$ cat src/rtl/uart_pkg.sv
// Shared UART definitions: parity encodings, oversampling constants and receiver FSM states.
// Used by both the receiver and the transmitter.
package uart_pkg;

    localparam int unsigned PAR_NONE   = 0;
    localparam int unsigned PAR_ODD    = 1;
    localparam int unsigned PAR_EVEN   = 2;

    localparam int unsigned OVERSAMPLE = 16;
    localparam int unsigned MID_SAMPLE = 7;

    typedef enum logic [2:0] {
        StIdle,
        StStart,
        StData,
        StParity,
        StStop
    } rx_state_e;

endpackage

$ cat src/rtl/uart_baud_tick.sv
// Oversample tick divider: pulses tick once every TICK_DIV clocks; clear restarts the phase.
module uart_baud_tick #(
    parameter int unsigned TICK_DIV = 27
) (
    input  logic clk,
    input  logic rst,
    input  logic clear,
    output logic tick
);

    localparam int unsigned CW = (TICK_DIV > 1) ? $clog2(TICK_DIV) : 1;
    localparam logic [CW-1:0] LAST = CW'(TICK_DIV - 1);

    logic [CW-1:0] cnt_q;

    assign tick = (cnt_q == LAST);

    always_ff @(posedge clk) begin
        if (!rst) begin
            cnt_q <= '0;
        end else if (clear || tick) begin
            cnt_q <= '0;
        end else begin
            cnt_q <= cnt_q + CW'(1);
        end
    end

endmodule

$ cat src/rtl/uart_rx_core.sv
// 16x oversampling UART receiver with start-bit qualification, optional parity, stop check
// and a one-entry holding register with valid/ack handshake.
module uart_rx_core
    import uart_pkg::*;
#(
    parameter int unsigned TICK_DIV  = 27,
    parameter int unsigned DATA_BITS = 8,
    parameter int unsigned PARITY    = PAR_NONE
) (
    input  logic       clk,
    input  logic       rst,
    input  logic       rx_in,
    output logic [7:0] rx_data,
    output logic       rx_valid,
    input  logic       rx_ack,
    output logic       parity_err,
    output logic       framing_err,
    output logic       overrun_err
);

    localparam logic [3:0] S_MID  = 4'(MID_SAMPLE);
    localparam logic [3:0] S_END  = 4'(OVERSAMPLE - 1);
    localparam logic [2:0] B_LAST = 3'(DATA_BITS - 1);

    logic       sync1_q, sync2_q;
    rx_state_e  state_q;
    logic [3:0] s_q;
    logic [2:0] bit_cnt_q;
    logic [7:0] shift_q;
    logic       par_err_q;
    logic       tick;
    logic       tick_clr;
    logic       par_exp;

    always_ff @(posedge clk) begin
        if (!rst) begin
            sync1_q <= 1'b1;
            sync2_q <= 1'b1;
        end else begin
            sync1_q <= rx_in;
            sync2_q <= sync1_q;
        end
    end

    // Holding the divider clear while idle aligns the sampling phase to the start edge.
    assign tick_clr = (state_q == StIdle);
    assign par_exp  = (PARITY == PAR_EVEN) ? ^shift_q : ~(^shift_q);

    uart_baud_tick #(
        .TICK_DIV(TICK_DIV)
    ) u_baud_tick (
        .clk  (clk),
        .rst  (rst),
        .clear(tick_clr),
        .tick (tick)
    );

    always_ff @(posedge clk) begin
        if (!rst) begin
            state_q     <= StIdle;
            s_q         <= '0;
            bit_cnt_q   <= '0;
            shift_q     <= '0;
            par_err_q   <= 1'b0;
            rx_data     <= '0;
            rx_valid    <= 1'b0;
            parity_err  <= 1'b0;
            framing_err <= 1'b0;
            overrun_err <= 1'b0;
        end else begin
            overrun_err <= 1'b0;
            if (rx_valid && rx_ack) begin
                rx_valid <= 1'b0;
            end
            unique case (state_q)
                StIdle: begin
                    if (!sync2_q) begin
                        state_q   <= StStart;
                        s_q       <= '0;
                        bit_cnt_q <= '0;
                        shift_q   <= '0;
                        par_err_q <= 1'b0;
                    end
                end
                StStart: begin
                    if (tick) begin
                        s_q <= s_q + 4'd1;
                        if (s_q == S_MID && sync2_q) begin
                            state_q <= StIdle;
                        end else if (s_q == S_END) begin
                            state_q <= StData;
                        end
                    end
                end
                StData: begin
                    if (tick) begin
                        s_q <= s_q + 4'd1;
                        if (s_q == S_MID) begin
                            shift_q[bit_cnt_q] <= sync2_q;
                        end
                        if (s_q == S_END) begin
                            if (bit_cnt_q == B_LAST) begin
                                state_q <= (PARITY != PAR_NONE) ? StParity : StStop;
                            end else begin
                                bit_cnt_q <= bit_cnt_q + 3'd1;
                            end
                        end
                    end
                end
                StParity: begin
                    if (tick) begin
                        s_q <= s_q + 4'd1;
                        if (s_q == S_MID) begin
                            par_err_q <= (sync2_q != par_exp);
                        end
                        if (s_q == S_END) begin
                            state_q <= StStop;
                        end
                    end
                end
                StStop: begin
                    // Complete at the stop mid-sample so a following start edge is not missed.
                    if (tick && s_q == S_MID) begin
                        state_q     <= StIdle;
                        rx_data     <= shift_q;
                        parity_err  <= par_err_q;
                        framing_err <= ~sync2_q;
                        rx_valid    <= 1'b1;
                        overrun_err <= rx_valid && !rx_ack;
                    end else if (tick) begin
                        s_q <= s_q + 4'd1;
                    end
                end
                default: state_q <= StIdle;
            endcase
        end
    end

endmodule
$ cat config.mk
export PLATFORM = asap7
export DESIGN_NAME = uart_rx_core
export DESIGN_NICKNAME = d
export VERILOG_FILES = /design/src/rtl/uart_pkg.sv /design/src/rtl/uart_baud_tick.sv /design/src/rtl/uart_rx_core.sv
export SDC_FILE = /design/constraint.sdc
export NUM_CORES = 1
export LEC_CHECK = 0
export ABC_AREA = 1
export BUFFER_PORTS_ARGS = -buffer_cell BUFx2_ASAP7_75t_R
export CAP_MARGIN = 10
export CORE_UTILIZATION = 55
export CORNER = WC
export DETAILED_ROUTE_END_ITERATION = 7
export GPL_TIMING_DRIVEN = 0
export PLACE_DENSITY = 0.76
export SKIP_CTS_REPAIR_TIMING = 1
export SYNTH_ARGS = -nofsm -noshare
export SYNTH_HDL_FRONTEND = slang
export SYNTH_SLANG_ARGS = --single-unit
$ cat constraint.sdc
# times in ps, capacitances in fF
create_clock -name clk -period 370 [get_ports clk]
set_input_delay 55.5 -clock clk [delete_from_list [all_inputs] [get_ports clk]]
set_output_delay 55.5 -clock clk [all_outputs]
set_load 2 [all_outputs]
==> results.md, run 1 <==
- Counting the fill cells in the layout gives 312.
- The number of top-level pins is 16.
- The first global-routing pass estimated 775 um of wire.
- The total number of placement rows is 28.
- The biggest cell delay along the critical path is 117 ps.
- The period utilization is 1.05.
- The critical register-to-register path startpoint is state_q[1].
- Clock skew on the completed layout was measured at 8.82 ps.
- The sequential fraction of the synthesis area is 0.339.
- In this design, the largest share of critical-path delay is due to flip-flops.
- Dividing the synthesized area by the synthesized cell count gives 0.123 um2.
- TritonCTS built the clock tree.
- The maximum fanout count along the critical path is 5.
- The summed negative setup slack over all endpoints is -100 ps.
- The critical path buffer and inverter count is 1.
- The post-layout instance count excluding filler cells is 377.
- For this run, global-route usage on M2 was measured as 0.143.
- The total standard cell area after synthesis is 32.7 um2.
- The final reports fail on negative setup slack.
- Compared with the post-synthesis result, the final layout area differs by 20.5%.
- The clock net in this run drives a total of 38 sinks.
- The detailed placer's ending HPWL is 357 um.
- The classification of the worst setup path is reg2reg.
- The time the final worst path needs with I/O delays and setup is 389 ps.
- The total grt overflow is 0.
- The H-tree was split into 2 levels.
- For this design the static power due to leakage is 554 nW.
- The busiest metal layer after global routing is M2.
- For this run, global-route usage on M4 was measured as 0.0177.
- The placed cell count is 337.
- The worst hold path belongs to the class in2reg.
- Yosys attributes the largest share of cell area to DFFHQNx1, AOI21x1, NOR2x1.
- The die is 9.71 um wide.
- The worst setup path is captured at a flip-flop.
- After detailed routing, the number of remaining DRC violations is 0.
- The net count after synthesis is 271.
- The last weighted congestion value of the routability-driven placer is 0.501.
- At the placement stage, the worst setup path has a slack of -23.0 ps.
- The library cell appearing most often on the critical path is NAND2x2.
- In this run the most critical hold path is launched from rst.
- The number of nets with antenna violations after detailed routing is 0.
- The highest achievable clock rate is 2570 MHz.
- The post-synthesis instance total is 267.
- The count of maximum capacitance violations is 0.
- The initial utilization of the core area, before any placement, comes to 0.564.
- After detailed routing, the total wire length is 486 um.
- Setup repair after global routing could not meet its margin everywhere.
- The worst setup path startpoint is state_q[1].
- The worst path arrival time is 450 ps.
- The layout net count is 324.
- For this run, the detailed router's first-pass iteration total came to 3.
- The utilization after layout is 0.680.
- The clock transition at the registers of the reported paths is 61 ps.
- The number of clock buffers added by TritonCTS is 5.
- The full die area is 94.3 um2.
- The via count of the first global-routing pass came to 1,877.
- The number of hold violations in the final report is 0.
- The number of storage elements in the synthesis netlist is 38.
- The setup violation total in the final timing report is 18.
- Power spread over the standard cell area amounts to 5260 nW/um2.
- Of the post-synthesis cell area, the dominant cell type holds 0.339.
- In the global route stage, M3 resource usage came out at 0.121.
- Data on the critical path is required at its endpoint by 431 ps.
- Summed over all instances, the cell type with the most area after synthesis is DFFHQNx1.
- The area of the core is 58.0 um2.
- The worst-case headroom to the max-slew limit is 0.666.
- The maximum buffer depth of the clock tree is 2.
- The count of input and output buffers is 14.
- The largest individual stage delay along the critical path comes from the cell DFFHQNx1.
- Dividing the detail-routed wire length by the instance count gives 1.29 um.
- The worst-margin pin slew is 107 ps.
- In this run the vertical extent of the chip is 9.71 um.
- The number of synthesis warnings is 1.
- The smallest setup slack after layout is -19.1 ps.
- The cell at the root of the clock tree is BUFx2.
- The critical path goes through NAND2x2 > NOR2x2 > NAND2x2 > OAI21x1 > BUFx6f > AO21x1 > AOI21x1.
- The worst ir drop on vdd is 1.97 mV.
- The number of vias per cell is 5.60.
- The overall power after layout is 0.208 mW.
- The clock reaches the later pin of the worst-skew pair after 84 ps.
- The global router's overall resource usage is 0.0624.
- The final count of pins violating max slew is 0.
- The routed layout has 2,112 vias.
- The largest net degree at the start of global routing is 14.
- The share of final-layout standard cells stronger than drive strength 1 is 0.333.
- For this block, the initial DRC count from the detailed router was 19.
- The worst setup path is launched from a flip-flop.
- The number of distinct library cell variants in the gate-level netlist after synthesis is 27.
- The run finished, with violations left.
- The number of antenna diodes is 0.
layer usage:
layer	routed length (um)	part of all wire	up-vias
M7	0	0	-
M6	0	0	0
M5	9	0.019	0
M4	21	0.043	14
M3	242	0.50	47
M2	212	0.44	1108
M1	-	-	943
report_power, final:
group / total (mW) / switching [mW] / internal (mW)
logic: 0.0214 / 0.0125 / 0.00844
clock network: 0.0890 / 0.0348 / 0.0542
registers: 0.0972 / 0.000877 / 0.0962
total: 0.208 / 0.0482 / 0.159
through the flow:
stage / cell area (um2) / hold slack, ps
after detailed placement: 35.4 / 68.4
after CTS: 36.7 / -13.5
after floorplan: 32.7 / 67.4
after global placement: 35.4 / 67.8
final: 39.4 / 12.4
after global routing: 39.4 / 6.13
cells in the mapped netlist:
| master | n |
|---|---|
| INVx1 | 46 |
| DFFHQNx1 | 38 |
| AOI21x1 | 31 |
| NOR2x1 | 24 |
| NAND2x1 | 23 |
| OAI21x1 | 18 |
| AND3x1 | 15 |
| AO21x1 | 12 |
| AND2x2 | 8 |
| NAND3x1 | 8 |
| BUFx3 | 7 |
| XOR2x2 | 5 |
| NOR2x2 | 4 |
| OA21x2 | 4 |
| XNOR2x2 | 4 |
| BUFx6f | 3 |
| INVx2 | 3 |
| NAND2x2 | 3 |
| NOR3x1 | 2 |
| OR2x2 | 2 |
| AND3x2 | 1 |
| AO31x2 | 1 |
| AOI211x1 | 1 |
| BUFx2 | 1 |
| INVx3 | 1 |
| OA211x2 | 1 |
| OR3x1 | 1 |
cells in the final DEF, fill, tap and decap left out, drive strengths merged, types with 2 or more instances in the layout:
cell	count
AND2	8
AND3	16
AO21	12
AOI21	31
BUF	64
DFFHQN	38
INV	51
NAND2	26
NAND3	8
NOR2	28
NOR3	2
OA21	4
OAI21	18
OR2	2
XNOR2	4
XOR2	5
cell families (layout without fill, tap and decap cells):
| family | count (synthesis) | in the layout | share of synthesized area |
|---|---|---|---|
| AO/OA/AOI/OAI | 68 | 68 | 0.235 |
| AND/OR/NAND/NOR | 91 | 91 | 0.279 |
| buffers and inverters | 61 | 115 | 0.103 |
| XOR/XNOR | 9 | 9 | 0.0441 |
| flip-flops | 38 | 38 | 0.339 |
layout make-up:
cell class | instances | area [um2] | share of cell area
plain buffers | 11 | 1.18 | 0.0300
clock buffers | 7 | 1.24 | 0.0314
clock inverters | 1 | 0.0729 | 0.00185
inverters | 50 | 2.32 | 0.0588
multi-input cells | 168 | 18.3 | 0.465
flip-flops and latches | 38 | 11.1 | 0.281
well taps | 56 | 1.63 | 0.0414
repair buffers | 46 | 3.57 | 0.0906
sequential cells by signal, indices dropped and copies added, names as in the netlist, 3 cells and up:
name,count
rx_data,8
shift_q,8
u_baud_tick.cnt_q,5
s_q,4
bit_cnt_q,3
state_q,3
worst register-to-register path, delay by kind of cell (launching register included):
family | cells | stage delay [ps]
DFF | 1 | 117
AOI/OAI and AO/OA | 3 | 100
and+or+nand+nor | 3 | 108
buffers and inverters | 1 | 42
path summary, 6_finish.rpt:
| kind | to | slack (ps) | depth (start not counted) |
|---|---|---|---|
| min reg2reg | sync2_q | 67 | 1 |
| min | sync2_q | 12 | 3 |
| max | s_q[1] | -19 | 7 |
| max reg2reg | s_q[1] | -19 | 7 |
No activity file was read; power rests on OpenSTA's default activity.
==> run 2, diff against run 1 <==
--- a/config.mk
+++ b/config.mk
@@ -6,11 +6,11 @@
 export NUM_CORES = 1
 export LEC_CHECK = 0
 export ABC_AREA = 1
-export BUFFER_PORTS_ARGS = -buffer_cell BUFx2_ASAP7_75t_R
 export CAP_MARGIN = 10
-export CORE_UTILIZATION = 55
+export CORE_UTILIZATION = 57
 export CORNER = WC
 export DETAILED_ROUTE_END_ITERATION = 7
+export DONT_BUFFER_PORTS = 1
 export GPL_TIMING_DRIVEN = 0
 export PLACE_DENSITY = 0.76
 export SKIP_CTS_REPAIR_TIMING = 1
==> results.md, run 2 (synthesized netlist as in run 1, its figures left out) <==
- The total number of placement rows is 27 (-3.6%).
- The global router's overall resource usage is 0.0694 (+0.00696).
- The number of antenna diodes is 0 (unchanged).
- The post-layout instance count excluding filler cells is 366 (-2.9%).
- The time the final worst path needs with I/O delays and setup is 380 ps (-9.18 ps).
- In this design, the largest share of critical-path delay is due to simple AND/OR/NAND/NOR gates.
- The largest registers in the layout are rx_data (8), shift_q (8), u_baud_tick.cnt_q (5).
- The count of input and output buffers came to 0 (-14).
- The layout net count is 315 (-2.8%).
- The number of nets with antenna violations after detailed routing is 0 (unchanged).
- The total number of clock tree sinks is 38 (unchanged).
- The period utilization came to 1.03 (-0.0248).
- The number of detailed-routing iterations run before antenna repair is 3 (unchanged).
- The detailed placer's ending HPWL is 370 um (+3.5%).
- The area taken by multi-input logic gates is 19.3 um2 (+5.3%).
- The sequential cell area came to 11.1 um2 (unchanged).
- The worst ir drop on vdd was 1.38 mV (-30%).
- Setup repair after global routing could not meet its margin everywhere.
- The insertion delay to the later sink of the worst-skew pair came to 79 ps (-4 ps).
- The maximum buffer depth of the clock tree came to 2 (unchanged).
- The clock skew is 7.73 ps (-1.09 ps).
- The post-place setup slack is -26.0 ps (-3.01 ps).
- The highest achievable clock rate is 2630 MHz (+2.4%).
- TritonCTS built the clock tree.
- The power density over the cells is 4260 nW/um2 (-19%).
- The share of final-layout standard cells stronger than drive strength 1 was 0.362 (+0.0288).
- The worst-margin pin slew came to 104 ps (-2.58 ps).
- The largest net degree at the start of global routing is 12 (-2).
- The placed cell count is 321 (-4.7%).
- The area of the core came to 54.7 um2 (-5.6%).
- The via count of the first global-routing pass was 1,797 (-4.3%).
- The global-route wire length before repair came to 801 um (+3.4%).
- The cell leakage power is 539 nW (-2.8%).
- The type of the worst min-delay path is in2reg.
- The type of element launching the critical path is a flip-flop.
- The area growth from synthesis to layout is 19.6%.
- The clock transition at the registers of the reported paths is 55 ps (-7 ps).
- The setup violation total in the final timing report is 14 (-4).
- The number of top-level pins was 16 (unchanged).
- The number of hold violations in the final report was 0 (unchanged).
- The final count of pins violating max slew is 0 (unchanged).
- Leaving out fill and tap cells, the most frequent cells in the layout are INVx1, DFFHQNx1, BUFx2, AOI21x1, NOR2x1.
- The number of vias per cell came to 5.89 (+5.2%).
- The maximum fanout count along the critical path was 6 (+1).
- The checks that failed: negative setup slack.
- The summed negative setup slack over all endpoints is -68.1 ps (+31.8 ps).
- The smallest setup slack after layout is -9.91 ps (+9.18 ps).
- Walking the worst path, the cells encountered are NAND2x2 > AND2x4 > NOR2x1 > OAI21x1 > BUFx3 > NAND3x1 > AOI21x1.
- The run finished, with violations left.
- The DRC violation count after routing is 0 (unchanged).
- The biggest cell delay along the critical path is 115 ps (-2 ps).
- The die height is 9.58 um (-1.4%).
- The count of maximum capacitance violations is 0 (unchanged).
- The total vias in the final route came to 2,156 (+2.1%).
- The number of filler cells placed in the layout is 300 (-3.8%).
- The worst path arrival time is 436 ps (-14 ps).
- The effective utilization at floorplan is 0.598 (+0.0335).
- The cell type of the slowest stage on the worst timing path is DFFHQNx1.
- The cell at the root of the clock tree is BUFx2.
- The total CTS buffers is 5 (unchanged).
- The aggregate routed wire length is 512 um (+5.3%).
- The last weighted congestion value of the routability-driven placer is 0.508 (+1.5%).
- The floorplan die width came to 9.58 um (-1.4%).
- The depth of the CTS H-tree is 2 (unchanged).
- The average wire per standard cell is 1.40 um (+8.5%).
- The critical path required time is 426 ps (-5 ps).
- The worst-case headroom to the max-slew limit is 0.674 (+0.00807).
- The worst setup path is captured at a flip-flop.
- The full die area is 91.7 um2 (-2.8%).
- The worst setup path is of the reg2reg kind.
- The iteration-0 DRC count of the detailed router is 16 (-3).
- The total grt overflow is 0 (unchanged).
- The critical path buffer and inverter count is 1 (unchanged).
- The overall power after layout was 0.167 mW (-20%).
[run 2: metrics by stage]
stage          instance area (um2)  utilization  hold slack [ps]
2_1_floorplan                 32.7            -             67.4
3_3_place_gp                  34.3        0.627             68.1
3_5_place_dp                  34.3        0.627             69.2
4_1_cts                       34.9        0.637            -26.3
5_1_grt                       39.1        0.715            0.434
6_report                      39.1        0.715             6.93
[run 2: worst reg2reg max path, stage delays in order (launching register included)]
cell	delay, ps
DFFHQNx1	115
NAND2x2	52
AND2x4	40
NOR2x1	16
OAI21x1	51
BUFx3	47
NAND3x1	17
AOI21x1	19
[run 2: report_power, final]
group	total, mW	switching (mW)	internal [mW]
logic	0.0227	0.0131	0.00911
registers	0.0971	0.000904	0.0961
clock network	0.0467	0.0308	0.0158
[run 2: final cells by class]
type / instances / area share
buffer: 11 / 0.0317
clock buffer: 7 / 0.0130
clock inverter: 1 / 0.00186
inverter: 50 / 0.0611
multi-input combinational: 168 / 0.493
sequential: 38 / 0.283
tap: 54 / 0.0403
timing repair buffer: 37 / 0.0753
[run 2: layer usage]
metal | wire length [um] | share of wire | global-route usage
M2 | 225 | 0.44 | 0.171
M3 | 243 | 0.47 | 0.124
M4 | 31 | 0.061 | 0.0260
M5 | 11 | 0.021 | 0.0195
M6 | 0 | 0 | 0
M7 | 0 | 0 | 0
[run 2: path summary, 6_finish.rpt]
path	to	depth (start not counted)	slack, ps	start
worst max-delay path	s_q[3]	7	-10	state_q[1]
worst min-delay path	overrun_err	3	7	rx_ack
worst max register to register	s_q[3]	7	-10	state_q[1]
worst min register to register	sync2_q	1	68	sync1_q
==> run 3, diff against run 2 <==
--- a/config.mk
+++ b/config.mk
@@ -6,14 +6,16 @@
 export NUM_CORES = 1
 export LEC_CHECK = 0
 export ABC_AREA = 1
+export BUFFER_PORTS_ARGS = -buffer_cell BUFx2_ASAP7_75t_R
 export CAP_MARGIN = 10
-export CORE_UTILIZATION = 57
+export CORE_UTILIZATION = 55
 export CORNER = WC
 export DETAILED_ROUTE_END_ITERATION = 7
-export DONT_BUFFER_PORTS = 1
 export GPL_TIMING_DRIVEN = 0
 export PLACE_DENSITY = 0.76
 export SKIP_CTS_REPAIR_TIMING = 1
 export SYNTH_ARGS = -nofsm -noshare
 export SYNTH_HDL_FRONTEND = slang
+export SYNTH_HIERARCHICAL = 1
+export SYNTH_MINIMUM_KEEP_SIZE = 0
 export SYNTH_SLANG_ARGS = --single-unit
==> results.md, run 3 <==
- The floorplan die width is 9.73 um (+1.6%).
- The worst setup path is launched from a flip-flop.
- The number of distinct library cell variants in the gate-level netlist after synthesis is 28 (+3.7%).
- STA classifies the critical path endpoint as a flip-flop.
- The count of maximum capacitance violations is 0 (unchanged).
- The total CTS buffers was 5 (unchanged).
- The critical path required time is 424 ps (-2 ps).
- The full die area is 94.7 um2 (+3.2%).
- The wire length on M2 is 218 um (-3.1%).
- The critical path buffer and inverter count came to 1 (unchanged).
- The die height is 9.73 um (+1.6%).
- The via count of the first global-routing pass is 1,880 (+4.6%).
- The cell leakage power is 557 nW (+3.5%).
- The utilization after layout was 0.681 (-0.0338).
- The average cell area after synthesis came to 0.122 um2 (-0.30%).
- The total vias in the final route is 2,211 (+2.6%).
- The area of the core was 58.0 um2 (+5.9%).
- The number of nets with antenna violations after detailed routing is 0 (unchanged).
- The worst ir drop on vdd is 1.46 mV (+6.0%).
- The area growth from synthesis to layout is 20.1%.
- The post-synthesis instance total is 269 (+0.75%).
- The combinational cell fraction of total power was 0.120 (-0.016).
- The total number of placement rows is 28 (+3.7%).
- The classification of the worst setup path is reg2reg.
- TritonCTS built the clock tree.
- The total number of clock tree sinks is 38 (unchanged).
- The flow ran to the end, but the final reports show violations.
- The largest registers in the layout are rx_data (8), shift_q (8), u_baud_tick/cnt_q (5).
- Setup repair after global routing could not meet its margin everywhere.
- The detailed placer's ending HPWL was 372 um (+0.70%).
- The primary flip-flop cell chosen by synthesis mapping is DFFHQNx1.
- The total grt overflow is 0 (unchanged).
- The sequential fraction of the synthesis area is 0.337 (-0.00150).
- The time the final worst path needs with I/O delays and setup was 408 ps (+28.3 ps).
- The worst-case headroom to the max-slew limit is 0.550 (-0.125).
- The iteration-0 DRC count of the detailed router came to 17 (+1).
- The relative contribution of sequential cells to total power is 0.585 (+0.002).
- Leaving out fill and tap cells, the most frequent cells in the layout are BUFx2, INVx1, DFFHQNx1, NOR2x1, NAND2x1.
- The share of final-layout standard cells stronger than drive strength 1 is 0.402 (+0.0403).
- The aggregate routed wire length is 511 um (-0.20%).
- The post-route standard cell area excluding fillers came to 39.5 um2 (+0.93%).
- The worst path arrival time was 463 ps (+26 ps).
- The root buffer cell chosen for the clock tree is BUFx2.
- The highest achievable clock rate came to 2450 MHz (-6.9%).
- The number of vias per cell is 5.76 (-2.3%).
- The routed length on M4 came to 28 um (-9.7%).
- Among all cell types in the netlist, the one instantiated most often is INVx1.
- The global-route wire length before repair is 795 um (-0.75%).
- The M3 routed wirelength is 257 um (+5.8%).
- The DRC violation count after routing is 0 (unchanged).
- The layout net count is 331 (+5.1%).
- The clock skew is 9.78 ps (+2.05 ps).
- The worst hold path belongs to the class in2reg.
- The biggest cell delay along the critical path came to 108 ps (-7 ps).
- The largest net degree at the start of global routing was 13 (+1).
- The maximum fanout count along the critical path was 7 (+1).
- The power density over the cells is 4210 nW/um2 (-1.1%).
- By count the netlist is led by INVx1, DFFHQNx1, NOR2x1.
- The number of antenna diodes was 0 (unchanged).
- The number of top-level pins is 16 (unchanged).
- The maximum buffer depth of the clock tree is 2 (unchanged).
- The internal power summed over all cells came to 0.121 mW (-0.30%).
- The depth of the CTS H-tree is 2 (unchanged).
- The share of async-settable or async-resettable flops after synthesis was 0 (unchanged).
- The insertion delay to the later sink of the worst-skew pair came to 80 ps (about the same).
- The number of detailed-routing iterations run before antenna repair is 2 (-1).
- On the critical path the largest part of the delay comes from simple AND/OR/NAND/NOR gates.
- The clock power share is 0.295 (+0.015).
- The switching component of the power was 0.0449 mW (about the same).
- The number of synthesis warnings is 33 (+32).
- The final reports fail on negative setup slack.
- The final count of pins violating max slew is 0 (unchanged).
- The worst-margin pin slew is 144 ps (+40.0 ps).
- The number of storage elements in the synthesis netlist is 38 (unchanged).
- The switching power share of the total is 0.270 (+0.000619).
- The placement-stage cell area is 35.7 um2 (+4.2%).
- The count of input and output buffers is 15 (+15).
- Of all cell types, the one taking the most synthesized area is DFFHQNx1.
- By area the synthesized netlist is led by DFFHQNx1, AOI21x1, OAI21x1.
- The period utilization is 1.10 (+0.0764).
- The number of hold violations in the final report is 0 (unchanged).
- The total standard cell area after synthesis was 32.9 um2 (+0.44%).
- The effective utilization at floorplan was 0.567 (-0.0310).
- The critical path goes through NOR2x1 > NAND2x1 > NOR2x2 > INVx2 > AO21x1 > NOR2x1 > NOR2x2 > OR3x1 > AOI21x1.
- The average wire per standard cell came to 1.33 um (-4.9%).
- The last weighted congestion value of the routability-driven placer came to 0.510 (+0.33%).
- The global router's overall resource usage was 0.0628 (-0.00659).
- The net count after synthesis is 273 (+0.74%).
- The fraction of post-synthesis cell area in the top cell type by area is 0.337 (-0.00150).
- The smallest setup slack after layout was -38.2 ps (-28.3 ps).
- The most frequent standard cell in the layout excluding fill and tap cells is BUFx2.
- The cell type of the slowest stage on the worst timing path is DFFHQNx1.
- The clock transition at the registers of the reported paths is 59 ps (+4 ps).
- The setup violation total in the final timing report is 29 (+15).
run 3: cell types whose count changed in the layout (fill, tap and decap cells not counted), moves of 3 or more:
| cell | before | now |
|---|---|---|
| AO21x1 | 12 | 5 |
| NOR2x1 | 22 | 25 |
| AND3x1 | 14 | 10 |
| BUFx3 | 12 | 6 |
| BUFx2 | 36 | 51 |
| AOI21x1 | 31 | 22 |
| NAND3x1 | 7 | 3 |
| OAI21x1 | 18 | 22 |
| XOR2x2 | 5 | 8 |
| NAND2x1 | 15 | 24 |
| NAND2x2 | 11 | 4 |
| OR3x1 | 1 | 4 |
| OA21x2 | 4 | 22 |
run 3: path summary, 6_finish.rpt:
path	from	endpoint	slack [ps]	cells past startpoint
worst max-delay path	u_baud_tick/cnt_q[3]	s_q[1]	-38	9
worst min-delay path	rx_ack	overrun_err	27	4
worst max register to register	u_baud_tick/cnt_q[3]	s_q[1]	-38	9
worst min register to register	sync1_q	sync2_q	59	1
run 3: routing by layer:
layer / GRT usage / share of wire
M2: 0.146 / 0.43
M5: 0.0150 / 0.014
M3: 0.126 / 0.50
M4: 0.0173 / 0.055
M6: 0 / 0
M7: 0 / 0
run 3: kinds of logic (layout without fill, tap and decap cells):
family | Yosys count | after routing | synth area share
DFF | 38 | 38 | 0.337
xor gates and xnor gates | 12 | 12 | 0.0586
buffers and inverters | 58 | 117 | 0.0936
and+or+nand+nor | 88 | 88 | 0.265
AOI/OAI and AO/OA | 73 | 73 | 0.245
run 3: power by group through the flow:
stage | logic, mW | registers, mW | clock network [mW]
3_5_place_dp | 0.0167 | 0.101 | 0
3_3_place_gp | 0.0167 | 0.101 | 0
4_1_cts | 0.0168 | 0.0973 | 0.0500
6_report | 0.0200 | 0.0972 | 0.0490
2_1_floorplan | 0.0149 | 0.101 | 0
5_1_grt | 0.0209 | 0.0973 | 0.0529
run 3: layout make-up:
class                           count  area (um2)
Buffer                              8       0.816
Timing Repair Buffer               50        3.94
Inverter                           50        2.38
Clock inverter                      2       0.146
Sequential cell                    38        11.1
Multi-Input combinational cell    173        19.0
Timing Repair inverter              1      0.0583
Tap cell                           56        1.63
Clock buffer                        6       0.481
Fill cell                         311        18.5
run 3: worst min-delay path: cells and delay by family:
| family | cells | cell delay (ps) |
|---|---|---|
| buf+inv | 2 | 28 |
| simple gates | 2 | 50 |
run 3: metrics by stage:
step	setup TNS (ps)	instances	hold WS (ps)	power [mW]	setup WS [ps]
after floorplan	-221	269	67.4	0.116	-26.2
after global placement	-739	340	67.7	0.118	-44.9
after detailed placement	-803	340	68.1	0.118	-45.8
after CTS	-1110	348	0.827	0.164	-60.3
after global routing	-1063	384	20.4	0.171	-51.5
final	-700	384	27.3	0.166	-38.2
